### src/rtl/fnv1a_pkg.sv
// Shared constants, opcode/state encodings and the FNV-1a shift-add schedule.
package fnv1a_pkg;

  localparam logic [31:0] FNV_OFFSET_BASIS = 32'h811C9DC5;
  localparam logic [31:0] FNV_PRIME        = 32'h01000193;

  typedef enum logic [1:0] {
    OP_BYTE  = 2'b00,
    OP_INIT  = 2'b01,
    OP_LATCH = 2'b10,
    OP_RSVD  = 2'b11
  } op_e;

  typedef enum logic {
    IDLE = 1'b0,
    MUL  = 1'b1
  } state_e;

  localparam int unsigned MUL_STEPS = 5;

  // FNV prime = 2^24 + 2^8 + 2^7 + 2^4 + 2^1 + 2^0; the 2^0 term is the XOR-fold itself.
  localparam logic [MUL_STEPS-1:0][4:0] SHIFT_TABLE = {5'd24, 5'd8, 5'd7, 5'd4, 5'd1};

  function automatic logic [4:0] shift_of(input logic [2:0] step);
    logic [4:0] amt;
    amt = '0;
    for (int unsigned i = 0; i < MUL_STEPS; i++) begin
      if (step == 3'(i)) amt = SHIFT_TABLE[i];
    end
    return amt;
  endfunction

endpackage

### src/rtl/fnv1a_hash_ctrl.sv
// FNV-1a 32-bit hash sequencer: byte/control command handshake, shift-add multiply, digest latch.
module fnv1a_hash_ctrl
  import fnv1a_pkg::*;
#(
  parameter int unsigned COUNT_W = 16
) (
  input  logic               clk,
  input  logic               rst_n,
  input  logic               cmd_valid,
  output logic               cmd_ready,
  input  logic [1:0]         cmd_op,
  input  logic [7:0]         cmd_data,
  input  logic [1:0]         rd_idx,
  output logic [7:0]         rd_data,
  output logic               digest_valid,
  output logic               busy,
  output logic [COUNT_W-1:0] byte_count
);

  state_e      state;
  logic [2:0]  step;
  logic [31:0] hash;
  logic [31:0] xr;
  logic [31:0] digest;
  logic [31:0] folded;
  logic [31:0] mul_sum;
  op_e         op;

  assign op        = op_e'(cmd_op);
  assign folded    = hash ^ {24'b0, cmd_data};
  assign mul_sum   = hash + (xr << shift_of(step));
  assign cmd_ready = (state == IDLE);
  assign busy      = (state != IDLE);
  assign rd_data   = digest[{rd_idx, 3'b000} +: 8];

  always_ff @(posedge clk or negedge rst_n) begin
    if (!rst_n) begin
      state        <= IDLE;
      step         <= '0;
      hash         <= FNV_OFFSET_BASIS;
      xr           <= '0;
      digest       <= '0;
      digest_valid <= 1'b0;
      byte_count   <= '0;
    end else begin
      case (state)
        IDLE: begin
          if (cmd_valid) begin
            case (op)
              OP_BYTE: begin
                hash  <= folded;
                xr    <= folded;
                step  <= '0;
                state <= MUL;
                if (byte_count != '1) byte_count <= byte_count + 1'b1;
              end
              OP_INIT: begin
                hash         <= FNV_OFFSET_BASIS;
                byte_count   <= '0;
                digest_valid <= 1'b0;
              end
              OP_LATCH: begin
                digest       <= hash;
                digest_valid <= 1'b1;
              end
              default: ;
            endcase
          end
        end
        MUL: begin
          hash <= mul_sum;
          if (step == 3'(MUL_STEPS - 1)) begin
            step  <= '0;
            state <= IDLE;
          end else begin
            step <= step + 3'd1;
          end
        end
        default: state <= IDLE;
      endcase
    end
  end

endmodule

### config.mk
export PLATFORM = asap7
export DESIGN_NAME = fnv1a_hash_ctrl
export DESIGN_NICKNAME = d
export VERILOG_FILES = /design/src/rtl/fnv1a_pkg.sv /design/src/rtl/fnv1a_hash_ctrl.sv
export SDC_FILE = /design/constraint.sdc
export NUM_CORES = 1
export LEC_CHECK = 0
export ABC_AREA = 0
export BUFFER_PORTS_ARGS = -buffer_cell BUFx2_ASAP7_75t_R
export CAP_MARGIN = 20
export CORE_UTILIZATION = 65
export CORNER = BC
export CTS_CLUSTER_SIZE = 16
export DETAILED_ROUTE_END_ITERATION = 6
export HOLD_SLACK_MARGIN = 2.0
export PLACE_DENSITY = 0.94
export SETUP_SLACK_MARGIN = 30.0
export SYNTH_ARGS = -nofsm -noshare
export SYNTH_HDL_FRONTEND = slang
export SYNTH_SLANG_ARGS = --single-unit
### constraint.sdc
# times in ps, capacitances in fF
create_clock -name clk -period 980 [get_ports clk]
set_input_delay 294 -clock clk [delete_from_list [all_inputs] [get_ports clk]]
set_output_delay 294 -clock clk [all_outputs]
set_load 0.5 [all_outputs]
== After elaboration in Yosys (flattened, before gate mapping) ==
Cells that the tools add are included.

* Register bits: 117

* Bitwise operators: 2
* Equal/unequal tests: 11
* $add $sub $neg: 3
* Reduce and logical (&&, ||, !) cells: 10
* Multiplexer cells: 19
* Shift operators: 2

{| class="wikitable"
|+ Operators with widths
! kind !! number
|-
| $pmux W32 S2 || 2
|-
| $add A32 B32 Y32 || 1
|-
| $mux W32 || 1
|-
| $pmux W16 S2 || 1
|-
| $shiftx A32 B6 Y8 || 1
|-
| $shl A32 B5 Y32 || 1
|-
| $xor A32 B8 Y32 || 1
|-
| $add A16 B1 Y16 const B || 1
|-
| $mux W16 || 1
|-
| $ne A16 B16 Y1 const B || 1
|-
| $mux W3 || 5
|-
| $mux W5 || 2
|-
| $reduce_and A3 Y1 || 3
|-
| $eq A3 B2 Y1 const B || 2
|-
| $pmux W3 S2 || 1
|-
| $mux W1 || 4
|-
| $ne A2 B2 Y1 const B || 2
|-
| $pmux W1 S2 || 2
|-
| $reduce_and A2 Y1 || 2
|-
| $reduce_and A4 Y1 || 1
|-
| $reduce_bool A2 Y1 || 2
|-
| $add A3 B1 Y3 const B || 1
|-
| $eq A3 B1 Y1 const B || 1
|-
| $eq A3 B3 Y1 const B || 1
|-
| other kinds (7) || 7
|}

== Depth between registers and ports, before layout ==
Gate-level depths: netlist of run 1.

* Word-level depth: 9
* Depth in mapped cells: 18
* Mapped depth without buffers: 14

== Worst setup path after synthesis of run 1 ==
Ideal clock, no wire load.

* Kind: input -> output
* Start: in rd_idx[0]
* End: out rd_data[0]
* Path slack: 312.8 ps
* Stages on the path: 4
* Data arrival time: 373.2 ps
* Cell sequence: BUFx2 -> INVx1 -> OA211x2 -> AO21x1

* Cells in the longest elaborated chain, start to end: 1

{| class="wikitable"
|+ RTL lines
! item !! RTL line !! source
|-
| from (decl) || fnv1a_hash_ctrl.sv:13 || <nowiki>input logic [1:0] rd_idx,</nowiki>
|-
| $shiftx A32 B6 Y8 || fnv1a_hash_ctrl.sv:34 || <nowiki>assign rd_data = digest[{rd_idx, 3'b000} +: 8];</nowiki>
|-
| to (decl) || fnv1a_hash_ctrl.sv:14 || <nowiki>output logic [7:0] rd_data,</nowiki>
|}

Every way passes these cells.

== Final worst setup path of run 1 ==
* Start: in rd_idx[1]
* End: out rd_data[2]

Same word-level chain as after synthesis.

==> results of run 1 <==
routing by layer:
layer | share of wire | wire length [um] | up-vias | track usage
M3 | 0.52 | 1780 | 1191 | 0.305
M4 | 0.15 | 528 | 97 | 0.0440
M5 | 0.020 | 68 | 2 | 0.0253
M1 | - | - | 4056 | -
M7 | 0 | 0 | - | 0
M2 | 0.30 | 1040 | 6243 | 0.325
M6 | 0 | 0 | 0 | 0
worst paths after layout:
check                               start          to  slack (ps)  cells past startpoint
worst max register to register    step[2]    hash[23]         485                     15
min in group asynchronous           rst_n  digest[24]         232                      1
worst min register to register     xr[31]      xr[31]          39                      1
max in group asynchronous           rst_n     hash[7]         580                      3
worst min-delay path               xr[31]      xr[31]          39                      1
worst max-delay path            rd_idx[1]  rd_data[2]         268                      5
layout make-up:
class | count | area share
Multi-Input combinational cell | 826 | 0.578
Sequential cell | 117 | 0.276
Tie cell | 117 | 0.0319
Timing Repair Buffer | 49 | 0.0267
Clock inverter | 15 | 0.0236
Inverter | 83 | 0.0227
Clock buffer | 17 | 0.0210
Tap cell | 110 | 0.0200
critical path: stages:
cell     delay [ps]
BUFx2            48
NAND2x1          13
OA211x2          30
AO21x1           16
BUFx2            13
registers in the layout (all words and copies together), names as in the netlist:
| register | cells |
|---|---|
| busy | 1 |
| byte_count | 16 |
| digest | 32 |
| digest_valid | 1 |
| hash | 32 |
| step | 3 |
| xr | 32 |
cell families after synthesis:
group | Yosys count | synth area share
XOR/XNOR | 60 | 0.0659
flip-flops | 117 | 0.302
AO/OA/AOI/OAI | 385 | 0.321
other | 1 | 0.000298
adder cells (fa/ha/maj) | 17 | 0.0162
buffers and inverters | 161 | 0.0654
AND/OR/NAND/NOR | 364 | 0.229
layout by cell type (no fill, tap or decap), types with 12 or more instances in the layout:
master and count:
AND2x2 48, TIEHIx1 117, MAJx2 15, INVx1 82
BUFx10 16, AOI22x1 15, AND3x1 44, DFFASRHQNx1 117
OA21x2 104, OR3x1 60, AOI21x1 24, AO21x1 72
OA22x2 12, AO32x1 17, AO22x1 12, OA211x2 32
OA31x2 16, NOR2x1 29, OR4x1 15, OAI21x1 36
NAND2x1 85, XNOR2x2 51, OR2x2 35, BUFx2 40
AND4x1 24
per-stage QoR:
step,setup slack (ps),hold slack [ps],utilization,instance area [um2]
final,268,39.2,0.723,161
after global placement,278,39.0,0.687,153
after floorplan,313,37.2,-,152
after global routing,264,40.7,0.723,161
after detailed placement,271,39.9,0.688,153
after CTS,271,39.3,0.720,160
==> results.sh, run 1 <==
export IMPL_drive_gt1_frac=0.350
export IMPL_rsz0062_at_grt="false"
export IMPL_synth_cells=1105
export IMPL_yosys_top_cells_area="DFFASRHQNx1 30%, OA21x2 7.2%, XNOR2x2 5.6%"
export IMPL_rows=55
export IMPL_stdcell_count=1334
export IMPL_placed_cells=1300
export IMPL_drtIter0Drc=397
export IMPL_post_route_period_util=0.726
export IMPL_wirelength_mm=3.42
export IMPL_ys_types=46
export IMPL_startpoint_type="primary input"
export IMPL_drc=0
export IMPL_synth_seq_cells=117
export IMPL_vias_per_cell=8.69
export IMPL_netlist_top_cells_count="117 x DFFASRHQNx1, 104 x OA21x2, 85 x NAND2x1, 82 x INVx1, 72 x AO21x1"
export IMPL_netlist_area_um2=147
export IMPL_synth_top_area_frac=0.302
export IMPL_grt_total_usage=0.143
export IMPL_cts_sinks=117
export IMPL_ant_nets=0
export IMPL_yosysTopAreaCell="DFFASRHQNx1"
export IMPL_place_gp_congestion=0.594
export IMPL_synthFlopType="DFFASRHQNx1"
export IMPL_die_h_um=17.0
export IMPL_postCtsHoldBufs=0
export IMPL_crit_required_ps=686
export IMPL_first_global_vias=10135
export IMPL_cp_data_arrival_time_ps=418
export IMPL_slew_limit_headroom=0.403
export IMPL_clock_latency_ps=67
export IMPL_cts_max_level=4
export IMPL_finalSetupViolCount=0
export IMPL_cts_buffers_inserted=17
export IMPL_timing_max_cap_violations=0
export IMPL_syn_avg_cell_area_um2=0.133
export IMPL_root_buffer="BUFx4"
export IMPL_cts_tree="built"
export IMPL_fmaxAchievable_mhz=1400
export IMPL_tightest_slew_ps=191
export IMPL_wire_per_inst_um=2.56
export IMPL_hold_viol_final=0
export IMPL_maxSlewViolCount=0
export IMPL_clockBufferDepth=2
export IMPL_die_w_um=17.0
export IMPL_path_clk_slew_ps=14
export IMPL_ios=42
export IMPL_cts_setup_buffers=0
export IMPL_n_fill_cell=973
export IMPL_grt_pass1_wl_mm=5.25
export IMPL_numPortBuffers=41
export IMPL_regArea_um2=44.4
export IMPL_crit_path_end_kind="output port"
export IMPL_area_growth_pct=9.39
export IMPL_post_cts_resized=0
export IMPL_multi_input_area_um2=92.7
export IMPL_synthArstFlopShare=1.00
export IMPL_vias=11589
export IMPL_grt_overflow=0
export IMPL_period_needed_ps=712
export IMPL_synth_most_common_cell="DFFASRHQNx1"
export IMPL_finalClockSkew_ps=9.10
export IMPL_worstHoldPathType="reg2reg"
export IMPL_finalSetupTns_ps=0
export IMPL_dp_hpwl_mm=2.44
export IMPL_dr_pass1_iters=4
export IMPL_start_util=0.661
export IMPL_antenna_cells=0
export IMPL_crit_type="in2out"
export IMPL_coreArea_um2=222
export IMPL_status="completed"
export IMPL_cp_max_fo=32
export IMPL_ys_warn_count=1
export IMPL_die_area_um2=290
export IMPL_yosysSeqAreaShare=0.302
export IMPL_grt_max_degree=65
export IMPL_fin_nets=1228
Power of run 1 is left out: the tool's default activity adds up to more than one toggle a clock period on the data nets, which glitch-free logic cannot reach.
==> inputs of run 2 (changes only) <==
ABC_AREA = 1   (was 0)
CORE_UTILIZATION = 63   (was 65)
PLACE_DENSITY = 0.92   (was 0.94)
clock period = 730 ps   (was 980 ps; I/O delays follow)
==> results.sh, run 2 <==
export IMPL_maxSlewViolCount=0
export IMPL_synthArstFlopShare=1.00
export IMPL_grt_pass1_wl_mm=5.59
export IMPL_m3_length_mm=1.89
export IMPL_path_clk_slew_ps=12
export IMPL_largest_registers="digest: 32 flops, hash: 32 flops, xr: 32 flops"
export IMPL_ios=42
export IMPL_synth_compound_area_share=0.291
export IMPL_numPortBuffers=41
export IMPL_place_gp_congestion=0.651
export IMPL_synthFlopType="DFFASRHQNx1"
export IMPL_holdPathStages=1
export IMPL_wire_per_inst_um=2.27
export IMPL_finalSetupTns_ps=0
export IMPL_cp_data_arrival_time_ps=357
export IMPL_max_stage_delay_ps=41
export IMPL_yosysTopAreaCell="DFFASRHQNx1"
export IMPL_status="completed"
export IMPL_cts_tree="built"
export IMPL_postCtsHoldBufs=0
export IMPL_mostFrequentLayoutCells="196 x NAND2x1, 177 x NOR2x1, 173 x INVx1, 131 x OAI21x1, 125 x AOI21x1"
export IMPL_ys_warn_count=1
export IMPL_placed_cells=1554
export IMPL_finalWorstSetupSlack_ps=154
export IMPL_drive_gt1_frac=0.161
export IMPL_cts_sinks=117
export IMPL_clock_latency_ps=63
export IMPL_wirelength_mm=3.59
export IMPL_dp_hpwl_mm=2.81
export IMPL_die_h_um=17.9
export IMPL_drc=0
export IMPL_slew_limit_headroom=0.225
export IMPL_antenna_cells=0
export IMPL_crit_required_ps=511
export IMPL_root_buffer="BUFx4"
export IMPL_synth_cells=1325
export IMPL_r2r_cells=17
export IMPL_netlist_area_um2=159
export IMPL_die_w_um=17.9
export IMPL_tightest_slew_ps=248
export IMPL_cts_setup_buffers=0
export IMPL_synthSimpleGateAreaFrac=0.285
export IMPL_cp_max_fo=17
export IMPL_syn_avg_cell_area_um2=0.120
export IMPL_hold_viol_final=0
export IMPL_clockBufferDepth=2
export IMPL_startpoint_type="primary input"
export IMPL_dr_wl_m4_um=528
export IMPL_crit_path_end_kind="output port"
export IMPL_ys_types=37
export IMPL_synth_most_common_cell="NAND2x1"
export IMPL_critical_path_top_delay_family="buffers and inverters"
export IMPL_fin_util=0.694
export IMPL_stdcell_count=1586
export IMPL_yosysSeqAreaShare=0.280
export IMPL_synth_top_area_frac=0.280
export IMPL_finalClockSkew_ps=4.59
export IMPL_netlist_top_cells_count="196 x NAND2x1, 177 x NOR2x1, 173 x INVx1, 131 x OAI21x1, 125 x AOI21x1"
export IMPL_grt_max_degree=65
export IMPL_ant_nets=0
export IMPL_rows=58
export IMPL_cp_slowest_cell="INVx1"
export IMPL_finalSetupViolCount=0
export IMPL_cp_cell_sequence="BUFx2 -> INVx1 -> AO21x1 -> AO21x1 -> NAND2x1 -> BUFx2"
export IMPL_grt_total_usage=0.137
export IMPL_vias=12030
export IMPL_cts_buffers_inserted=17
export IMPL_worstHoldPathType="reg2reg"
export IMPL_period_needed_ps=576
export IMPL_fin_nets=1474
export IMPL_die_area_um2=319
export IMPL_synth_xor_area_share=0.0639
export IMPL_cts_max_level=4
export IMPL_post_cts_resized=0
export IMPL_final_common_cell="NAND2x1"
export IMPL_first_global_vias=10732
export IMPL_yosys_top_cells_area="DFFASRHQNx1 28%, NAND2x1 11%, NOR2x1 9.8%"
export IMPL_start_util=0.640
export IMPL_post_route_period_util=0.790
export IMPL_crit_buf_inv=3
export IMPL_fmaxAchievable_mhz=1730
export IMPL_area_growth_pct=8.40
export IMPL_coreArea_um2=248
export IMPL_rsz0062_at_grt="false"
export IMPL_dr_pass1_iters=4
export IMPL_dp_slack_ps=158
export IMPL_drtIter0Drc=195
export IMPL_synth_seq_cells=117
export IMPL_timing_max_cap_violations=0
export IMPL_synth_comb_area_leader="compound AO/OA/AOI/OAI gates"
export IMPL_synthAdderAreaFrac=0.00340
export IMPL_grt_overflow=0
export IMPL_vias_per_cell=7.59
export IMPL_worst_path_stages=6
export IMPL_wirelength_m2_mm=1.11
export IMPL_crit_type="in2out"
run 2: final cells by class:
type,instances,area (um2)
Tie cell,117,5.12
Inverter,176,7.76
Tap cell,116,3.38
Multi-Input combinational cell,980,102
Clock inverter,12,1.53
Timing Repair Buffer,48,3.85
Fill cell,1197,75.9
Clock buffer,20,3.85
Sequential cell,117,44.4
run 2: kinds of logic after synthesis:
| logic type | after synthesis |
|---|---|
| AOI/OAI and AO/OA | 422 |
| and+or+nand+nor | 492 |
| DFF | 117 |
| xor gates and xnor gates | 63 |
| buffers and inverters | 227 |
| other | 1 |
| adders and majority gates | 3 |
run 2: per-stage QoR:
step / instance area [um2] / hold WS [ps]
floorplan: 164 / 37.2
global placement: 166 / 39.1
detailed placement: 166 / 39.5
CTS: 172 / 39.9
global route: 172 / 41.9
finish: 172 / 40.4
run 2: path summary, 6_finish.rpt:
check	startpoint	endpoint	slack, ps
min	hash[15]	hash[15]	40
min in group asynchronous	rst_n	hash[30]	159
min reg2reg	hash[15]	hash[15]	40
max in group asynchronous	rst_n	xr[10]	458
max	rd_idx[0]	rd_data[4]	154
max reg2reg	step[1]	hash[31]	210
run 2: metal layers:
| metal | vias to the layer above | part of all wire | global-route usage |
|---|---|---|---|
| M7 | - | 0 | 0 |
| M6 | 0 | 0.00056 | 0 |
| M5 | 4 | 0.017 | 0.0243 |
| M4 | 69 | 0.15 | 0.0332 |
| M3 | 982 | 0.53 | 0.296 |
| M2 | 6564 | 0.31 | 0.312 |
| M1 | 4411 | - | - |
run 2: worst register-to-register path: cells and delay by family (launching register included):
family          cells  stage delay [ps]
flops               1               81
simple gates        9              250
compound gates      5               75
fa+ha+maj           3               99
Power of run 2 is left out for the same reason.
